`src/rtl/riscv_fetch_pkg.sv`:
```
// riscv_fetch_pkg
//   Shared types and constants for the instruction fetch unit.
//   - fetch_state_t : fetch sequencer states (FILL, RUN, HOLD)
//   - INSTR_BYTES   : bytes per instruction word (PC increment)
//   - NOP_INSTR     : addi x0,x0,0, driven on if_instr when no word is valid
//   - if_bundle_t   : the word/PC/fault group presented to the IF/ID register
package riscv_fetch_pkg;

  typedef enum logic [1:0] {
    FILL = 2'b00,
    RUN  = 2'b01,
    HOLD = 2'b10
  } fetch_state_t;

  localparam logic [31:0] INSTR_BYTES = 32'd4;
  localparam logic [31:0] NOP_INSTR   = 32'h0000_0013;

  typedef struct packed {
    logic        valid;
    logic [31:0] instr;
    logic [31:0] pc;
    logic        fault;
  } if_bundle_t;

endpackage

```
`src/rtl/fetch_perf_counters.sv`:
```
// fetch_perf_counters
//   Saturating fetch statistics, built only when FETCH_PERF_CNT_EN is defined.
//   Ports:
//     clk          in   system clock, rising edge
//     reset        in   asynchronous active-high reset, clears both counters
//     if_valid     in   fetch output carries a real instruction this cycle
//     stall        in   IF/ID hold request this cycle
//     perf_fetched out  cycles with if_valid=1 and stall=0 (saturating)
//     perf_bubbles out  cycles with if_valid=0 outside reset (saturating)
module fetch_perf_counters (
  input  logic        clk,
  input  logic        reset,
  input  logic        if_valid,
  input  logic        stall,
  output logic [31:0] perf_fetched,
  output logic [31:0] perf_bubbles
);

  function automatic logic [31:0] sat_inc(input logic [31:0] v);
    return (v == 32'hFFFF_FFFF) ? v : v + 32'd1;
  endfunction

  always_ff @(posedge clk or posedge reset) begin
    if (reset) begin
      perf_fetched <= '0;
      perf_bubbles <= '0;
    end else begin
      if (if_valid && !stall) perf_fetched <= sat_inc(perf_fetched);
      if (!if_valid)          perf_bubbles <= sat_inc(perf_bubbles);
    end
  end

endmodule

```
`src/rtl/instruction_fetch_unit.sv`:
```
// instruction_fetch_unit
//   Fetch-side initiator for a synchronous, byte-addressable, big-endian
//   instruction memory with one cycle of read latency. Owns the PC, issues one
//   word address per cycle, pairs each returned word with its PC, absorbs
//   decode stalls in a hold buffer and squashes wrong-path words on redirect.
//   Optional macro: FETCH_PERF_CNT_EN adds perf_fetched / perf_bubbles.
//   Ports:
//     clk            in   system clock, rising edge
//     reset          in   asynchronous active-high reset
//     imem_addr      out  byte address to instruction memory (= pc_q)
//     imem_instr     in   memory word for last cycle's imem_addr
//     stall          in   IF/ID hold request
//     redirect_valid in   taken branch/jump from EX (wins over stall)
//     redirect_pc    in   redirect target
//     if_valid       out  if_instr/if_pc carry a real instruction
//     if_instr       out  fetched instruction
//     if_pc          out  address of if_instr
//     if_pc_plus4    out  if_pc + 4 (mod 2^32)
//     fetch_fault    out  out-of-range or misaligned-target fetch
//     perf_fetched   out  (FETCH_PERF_CNT_EN) delivered-instruction count
//     perf_bubbles   out  (FETCH_PERF_CNT_EN) invalid-output cycle count
module instruction_fetch_unit
  import riscv_fetch_pkg::*;
#(
  parameter logic [31:0] RESET_PC   = 32'h0000_0000,
  parameter int          IMEM_BYTES = 64
) (
  input  logic        clk,
  input  logic        reset,
  output logic [31:0] imem_addr,
  input  logic [31:0] imem_instr,
  input  logic        stall,
  input  logic        redirect_valid,
  input  logic [31:0] redirect_pc,
  output logic        if_valid,
  output logic [31:0] if_instr,
  output logic [31:0] if_pc,
  output logic [31:0] if_pc_plus4,
  output logic        fetch_fault
`ifdef FETCH_PERF_CNT_EN
  ,
  output logic [31:0] perf_fetched,
  output logic [31:0] perf_bubbles
`endif
);

  localparam logic [31:0] IMEM_LIMIT = 32'(IMEM_BYTES);

  fetch_state_t state_q, state_d;
  logic [31:0]  pc_q, pc_d;
  logic [31:0]  req_pc_q, req_pc_d;
  logic [31:0]  hold_q, hold_d;
  logic         fault_q, fault_d;
  logic         mis_q, mis_d;
  logic         advance;
  if_bundle_t   out_b;

  // Stage boundary: fetch request (pc_q) -> returned word (req_pc_q/fault_q)
  always_ff @(posedge clk or posedge reset) begin
    if (reset) begin
      state_q  <= FILL;
      pc_q     <= RESET_PC;
      req_pc_q <= '0;
      hold_q   <= '0;
      fault_q  <= 1'b0;
      mis_q    <= 1'b0;
    end else begin
      state_q  <= state_d;
      pc_q     <= pc_d;
      req_pc_q <= req_pc_d;
      hold_q   <= hold_d;
      fault_q  <= fault_d;
      mis_q    <= mis_d;
    end
  end

  always_comb begin
    state_d     = state_q;
    pc_d        = pc_q;
    req_pc_d    = req_pc_q;
    hold_d      = hold_q;
    fault_d     = fault_q;
    mis_d       = mis_q;
    advance     = 1'b0;
    out_b.valid = 1'b0;
    out_b.instr = NOP_INSTR;
    out_b.pc    = req_pc_q;
    out_b.fault = 1'b0;

    unique case (state_q)
      FILL: begin
        advance = 1'b1;
        state_d = RUN;
      end
      RUN: begin
        out_b.valid = 1'b1;
        out_b.instr = imem_instr;
        out_b.fault = fault_q;
        if (stall) begin
          // Capture the word now; memory keeps reading pc_q, which is the
          // address needed once the stall lifts.
          hold_d  = imem_instr;
          state_d = HOLD;
        end else begin
          advance = 1'b1;
        end
      end
      HOLD: begin
        out_b.valid = 1'b1;
        out_b.instr = hold_q;
        out_b.fault = fault_q;
        if (!stall) begin
          advance = 1'b1;
          state_d = RUN;
        end
      end
      default: state_d = FILL;
    endcase

    if (advance) begin
      req_pc_d = pc_q;
      pc_d     = pc_q + INSTR_BYTES;
      // A misaligned redirect target only taints the first word fetched.
      fault_d  = (pc_q >= IMEM_LIMIT) || mis_q;
      mis_d    = 1'b0;
    end

    if (redirect_valid) begin
      out_b.valid = 1'b0;
      out_b.instr = NOP_INSTR;
      out_b.fault = 1'b0;
      pc_d        = {redirect_pc[31:2], 2'b00};
      hold_d      = '0;
      mis_d       = |redirect_pc[1:0];
      state_d     = FILL;
    end
  end

  assign imem_addr   = pc_q;
  assign if_valid    = out_b.valid;
  assign if_instr    = out_b.instr;
  assign if_pc       = out_b.pc;
  assign if_pc_plus4 = out_b.pc + INSTR_BYTES;
  assign fetch_fault = out_b.fault;

`ifdef FETCH_PERF_CNT_EN
  fetch_perf_counters u_perf (
    .clk          (clk),
    .reset        (reset),
    .if_valid     (out_b.valid),
    .stall        (stall),
    .perf_fetched (perf_fetched),
    .perf_bubbles (perf_bubbles)
  );
`endif

endmodule

```
`config.mk`:
```
export PLATFORM = asap7
export DESIGN_NAME = instruction_fetch_unit
export DESIGN_NICKNAME = d
export VERILOG_FILES = /design/src/rtl/riscv_fetch_pkg.sv /design/src/rtl/fetch_perf_counters.sv /design/src/rtl/instruction_fetch_unit.sv
export SDC_FILE = /design/constraint.sdc
export NUM_CORES = 1
export LEC_CHECK = 0
export BUFFER_PORTS_ARGS = -buffer_cell BUFx2_ASAP7_75t_R
export CAP_MARGIN = 20
export CORE_ASPECT_RATIO = 0.9
export CORE_MARGIN = 0.5
export CORE_UTILIZATION = 54
export CORNER = BC
export DETAILED_ROUTE_END_ITERATION = 7
export PLACE_DENSITY = 0.87
export SETUP_SLACK_MARGIN = 2.0
export SYNTH_ARGS = -nofsm -noshare
export SYNTH_HDL_FRONTEND = slang
export SYNTH_SLANG_ARGS = --single-unit
```
`constraint.sdc`:
```
# times in ps, capacitances in fF
create_clock -name clk -period 290 [get_ports clk]
set_input_delay 14.5 -clock clk [delete_from_list [all_inputs] [get_ports clk]]
set_output_delay 14.5 -clock clk [all_outputs]
set_load 1 [all_outputs]
```
==> results of run 1 <==
## flip-flops by register name, summed over array words and instances (netlist names)
register and cells:
imem_addr 30, mis_q 1, fault_q 1, hold_q 32, if_pc 30, state_q 2
## worst max-delay path: stages (launching register included)
cell and delay [ps]:
DFFASRHQNx1 48, OR4x1 29, OR5x1 42, BUFx3 20
OR5x1 40, OAI21x1 11, OA21x2 17, BUFx3 12
## timing repair
action                     in CTS  in global routing
gates cloned                    0                  1
resized for setup               1                  3
setup buffers                   9                  5
setup endpoints to repair      14                  9
hold endpoints to repair      100                  7
hold buffers                  155                  7
pin swaps                       3                  7
## report_power, final
group / internal, mW / leakage, nW / switching [mW]
clock: 0.140 / 1.46 / 0.171
combinational: 0.265 / 51.0 / 0.216
sequential: 0.430 / 10.8 / 0.0561
## placed cells by master (no fill, tap or decap), drive strengths merged, types with 2 or more instances in the layout
| cell type | instances |
|---|---|
| AND3 | 35 |
| XNOR2 | 40 |
| TIELO | 6 |
| OAI21 | 10 |
| DFFASRHQN | 96 |
| AND5 | 3 |
| OR3 | 22 |
| OA21 | 38 |
| OR5 | 9 |
| OR4 | 27 |
| AND2 | 63 |
| MAJ | 2 |
| INV | 101 |
| AND4 | 5 |
| OR2 | 6 |
| NOR2 | 6 |
| BUF | 391 |
| AO21 | 61 |
| TIEHI | 96 |
| AOI21 | 2 |
| AO221 | 2 |
| OAI22 | 3 |
| AO22 | 32 |
| NAND2 | 35 |
## cells by family after synthesis
group                    after synthesis  synth area share [%]
AND/OR/NAND/NOR                      210                  22.1
flip-flops                            96                  42.0
XOR/XNOR                              41                  7.78
AO/OA/AOI/OAI                        151                  18.5
buffers and inverters                146                  9.18
other                                  2                 0.101
adder cells (fa/ha/maj)                2                 0.303
## worst paths after layout
path / to / depth (start not counted) / slack [ps] / startpoint
setup / recovery: if_pc_plus4[21] / 7 / 7 / if_pc[4]
hold / removal: hold_q[28] / 4 / 2 / imem_instr[28]
setup reg to reg: imem_addr[20] / 5 / 45 / imem_addr[7]
hold reg to reg: fault_q / 1 / 40 / fault_q
max in group asynchronous: hold_q[26] / 5 / 197 / reset
min in group asynchronous: if_pc[7] / 4 / 12 / reset
## metal layers
metal	part of all wire [%]	vias up
M1	-	2919
M2	32	4161
M3	51	747
M4	14	135
M5	3.9	0
M6	0	0
M7	0	-
## synth_stat cells
cell type and instances:
OAI22x1 3, AND2x2 63, OR5x1 9, NAND2x1 35, OR2x2 6, AOI21x1 2
XNOR2x2 28, BUFx6f 2, DFFASRHQNx1 96, TIEHIx1 1, AO21x1 53, AND5x1 3
AO32x1 1, OR3x1 21, NOR2x1 6, BUFx3 2, OR4x1 26, INVx1 98
AND3x1 35, BUFx2 44, MAJx2 2, AND4x1 5, OA21x2 38, AO221x1 2
OA211x2 1, XNOR2x1 12, AO22x1 32, OAI21x1 10, AOI211x1 1, TIELOx1 1
AO21x2 8, OR4x2 1, XOR2x2 1
## through the flow
| step | std cells | TNS (ps) |
|---|---|---|
| 3_5_place_dp | 990 | 0 |
| 2_1_floorplan | 748 | 0 |
| 6_report | 1183 | 0 |
| 3_3_place_gp | 990 | 0 |
| 5_1_grt | 1183 | -1.34 |
| 4_1_cts | 1170 | 0 |
## cell type report
cell class / count / area [um2] / area share [%]
multi-input cells: 405 / 42.4 / 35.3
inverters: 98 / 4.30 / 3.58
clock buffers: 13 / 1.57 / 1.31
flip-flops and latches: 96 / 36.4 / 30.3
tie cells: 102 / 4.46 / 3.72
clock inverters: 3 / 0.262 / 0.219
well taps: 88 / 2.57 / 2.14
repair buffers: 378 / 28.1 / 23.4
==> results.md, run 1 <==
- M3 usage: 28.5%
- Flops & latches, synth: 96
- Grt total ovfl: 0
- Setup CP Type: register to primary output
- Row count: 44
- M2 Track Usage GR: 31.0%
- WL per Instance: 1.82 um
- GRT busiest layer: M2
- Status: complete, no violations
- Seq/Total Area, Yosys: 42.0%
- Synthesis-to-finish area growth: 38.5%
- Final-report hold violation count: 0
- Post-route antenna net violation count: 0
- Final setup viols: 0
- GP Congestion: 0.570
- Final Util: 76.1%
- Fin crit share: 97.6%
- Mapped Area: 86.7 um2
- Core area: 158 um2
- Worst-Skew Late Latency: 49 ps
- Avg Inst Size Synth: 0.134 um2
- CP Max Fanout: 4
- Leak: 63.2 nW
- Post-synth cell types: 33
- ANT cells: 0
- CTS Buffer Depth: 2
- Die H: 13.0 um
- Worst EP required: 276 ps
- Layout cell share with drive strength beyond 1: 49.7%
- M2 WL: 684 um
- Vias in the first global route: 7236
- Area contributors post-synth: DFFASRHQNx1 (42%), AND2x2 (6.4%), AO21x1 (5.3%)
- CTS tree: built
- M3 WL: 1090 um
- Slew headroom: 56.0%
- DIE WIDTH: 14.4 um
- H-tree depth: 3
- Post-Synthesis Cells: 648
- Total track usage: 13.9%
- DR DRC count: 0
- Full die area: 187 um2
- Detailed Routing Iterations Pass 1: 4
- Area after DPL: 105 um2
- Area leader, netlist: DFFASRHQNx1
- Min-Delay Path Class: primary input to register
- Final total power: 1.28 mW
- Starting Density: 55.0%
- Setup slack after layout: 6.89 ps
- M4 wire length: 291 um
- Largest net degree at the start of global routing: 39
- CTS Buf Count: 9
- CP Capture Type: primary output
- Min Tclk post-route: 283 ps
- Design area: 120 um2
- Avg Vias per Cell: 6.73
- Clk_skew: 3.68 ps
- I/O pin cnt: 198
- Initial DRC count: 180
- RSZ-0062 raised after global routing: true
- P per Cell Area: 10600 nW/um2
- Max Cap Viol: 0
- Clock slew at reported path FFs: 21 ps
- Pre-CTS setup slack: 24.0 ps
- VDD IR max: 3460 uV
- Fillers: 721
- M4 Usage GRT: 3.93%
- Slew Limit Fails: 0
- Detailed-placement wirelength estimate: 1400 um
- WHS: 2.00 ps
- Via count: 7962
- Clock sinks: 96
- Routed wire length: 2160 um
- Critical Path Start Type: register
- Crit path DAT: 269 ps
- Syn. warnings: 1
- Slew @ Worst Pin: 141 ps
- Root Driver: BUFx4
- PortBufs: 191
- Global-route wire length before repair: 3350 um
- Max Freq: 3.53 GHz
- Nets: 1158
- Area share of the largest cell type after synthesis: 42.0%
(Power assumes the default switching activity.)
==> run 2, diff against run 1 <==
- REMOVE_ABC_BUFFERS: not set -> 1
==> results.md, run 2 (same netlist as run 1, synthesis figures left out) <==
- Initial DRC count: 188 (+4.4%)
- WL per Instance: 1.82 um (-0.18%)
- Detailed-placement wirelength estimate: 1360 um (-2.6%)
- Via count: 7916 (-0.58%)
- CTS Buf Count: 9 (unchanged)
- CP Max Fanout: 5 (+1)
- PortBufs: 191 (unchanged)
- DR DRC count: 0 (unchanged)
- Setup slack after layout: 6.92 ps (+0.0262 ps)
- Switching portion of total power: 34.7% (about the same)
- Max FFs per register: 32 (unchanged)
- Pre-CTS setup slack: 32.4 ps (+8.39 ps)
- Worst-Skew Late Latency: 50 ps (about the same)
- P_int: 0.851 mW (+2.0%)
- WHS: 1.94 ps (-0.0615 ps)
- Clock sinks: 96 (unchanged)
- Final setup viols: 0 (unchanged)
- Largest register by flop count: hold_q
- Max Cap Viol: 0 (unchanged)
- CTS tree: built
- Design area: 120 um2 (+0.12%)
- Area after DPL: 105 um2 (about the same)
- P per Cell Area: 10800 nW/um2 (+1.9%)
- Root Driver: BUFx4
- VDD IR max: 3460 uV (-0.16%)
- Slew Limit Fails: 0 (unchanged)
- Vias in the first global route: 7333 (+1.3%)
- Clock slew at reported path FFs: 22 ps (about the same)
- Post-route antenna net violation count: 0 (unchanged)
- Grt total ovfl: 0 (unchanged)
- Crit path DAT: 269 ps (about the same)
- Leak: 63.1 nW (-0.24%)
- Full die area: 187 um2 (unchanged)
- Flop pwr share: 37.1% (-1.0 points)
- Critical Path Start Type: register
- Total track usage: 14.2% (+0.34 points)
- CP Capture Type: primary output
- Synthesis-to-finish area growth: 38.6%
- Setup CP Type: register to primary output
- Final-report hold violation count: 0 (unchanged)
- ANT cells: 0 (unchanged)
- Most frequent CP cell: OR4x1
- DIE WIDTH: 14.4 um (unchanged)
- Slew headroom: 52.1% (-4.0 points)
- Most frequent cells in the layout: BUFx2 (353), INVx1 (97), DFFASRHQNx1 (96), TIEHIx1 (96), AND2x2 (63)
- Most common cell after layout, fill and taps aside: BUFx2
- Row count: 44 (unchanged)
- I/O pin cnt: 198 (unchanged)
- H-tree depth: 3 (unchanged)
- Routed wire length: 2150 um (about the same)
- NetSw: 0.452 mW (+2.1%)
- Total negative slack: 0 ps (unchanged)
- Slowest stage delay, CP: 45 ps (-3 ps)
- Max Freq: 3.53 GHz (about the same)
- Critical path buffers and inverters: 1 (-1)
- Nets: 1159 (+0.086%)
- Slew @ Worst Pin: 153 ps (+12.7 ps)
- RSZ-0062 raised after global routing: true
- Min-Delay Path Class: primary input to register
- Starting Density: 55.0% (unchanged)
- Global-route wire length before repair: 3440 um (+2.9%)
- Clock power share: 25.6% (+1.3 points)
- CTS Buffer Depth: 2 (unchanged)
- Min Tclk post-route: 283 ps (-0.0262 ps)
- Combinational fraction of design power: 37.3% (-0.3 points)
- Avg Vias per Cell: 6.69 (-0.66%)
- Detailed Routing Iterations Pass 1: 4 (unchanged)
- Fin crit share: 97.6% (about the same)
- Clk_skew: 3.67 ps (-0.00449 ps)
- Die H: 13.0 um (unchanged)
- Family with the most delay on the worst path: simple AND/OR/NAND/NOR gates
- Largest net degree at the start of global routing: 42 (+7.7%)
- Critical-path top delay cell: DFFASRHQNx1
- Core area: 158 um2 (unchanged)
- Worst-path cell chain: OR4x1 > OR5x1 > OR3x2 > OR4x1 > XNOR2x1 > BUFx3
- Worst EP required: 276 ps (about the same)
- GP Congestion: 0.556 (-2.4%)
- Status: complete, no violations
- Layout cell share with drive strength beyond 1: 49.7% (about the same)
## run 2: changes by cell type in the layout (fill, tap and decap cells not counted)
cell	change
BUFx3	-1
BUFx12	+2
BUFx8	-2
BUFx6f	-1
INVx4	+1
INVx5	+1
BUFx2	+2
INVx3	-1
## run 2: final cells by class
type	instances	area [um2]
multi-input cells	405	42.4
well taps	88	2.57
fillers	702	37.6
repair buffers	379	28.1
tie cells	102	4.46
clock buffers	12	1.62
inverters	98	4.30
clock inverters	4	0.379
flip-flops and latches	96	36.4
## run 2: worst paths after layout
kind	from	slack, ps	depth (start not counted)	end
max in group asynchronous	reset	202	5	imem_addr[29]
max	if_pc[2]	7	6	if_pc_plus4[26]
min	imem_instr[1]	2	4	hold_q[1]
min in group asynchronous	reset	6	4	hold_q[16]
min reg2reg	fault_q	41	1	fault_q
max reg2reg	imem_addr[4]	31	5	imem_addr[23]
## run 2: routing by layer
metal	global-route usage [%]	routed length, um	part of all wire (%)	vias up
M5	3.83	78	3.6	0
M6	0	0	0	0
M4	3.87	304	14	133
M7	0	0	0	-
M1	-	-	-	2918
M3	30.0	1090	50	736
M2	31.5	682	32	4129
## run 2: repair_timing
item,in CTS,in global routing
setup buffers,8,4
hold endpoints to repair,103,3
pin swaps,3,7
endpoints found under the setup margin,9,10
gates resized for setup,1,2
cloned,1,0
hold buffers,161,3
## run 2: tightest hold or removal path: cells and delay by family
kind | cells | cell delay (ps)
buf+inv | 3 | 37
compound gates | 1 | 13
## run 2: power by group through the flow
stage	sequential (mW)	clock, mW	combinational (mW)
3_5_place_dp	0.497	0	0.418
2_1_floorplan	0.496	0	0.275
3_3_place_gp	0.496	0	0.416
4_1_cts	0.483	0.332	0.475
6_report	0.484	0.334	0.486
5_1_grt	0.487	0.350	0.507
## run 2: stage by stage
stage / power, mW / utilization (%) / cells
2_1_floorplan: 0.771 / - / 700
3_3_place_gp: 0.911 / 66.6 / 991
3_5_place_dp: 0.915 / 66.6 / 991
4_1_cts: 1.29 / 75.8 / 1177
5_1_grt: 1.34 / 76.2 / 1184
6_report: 1.30 / 76.2 / 1184
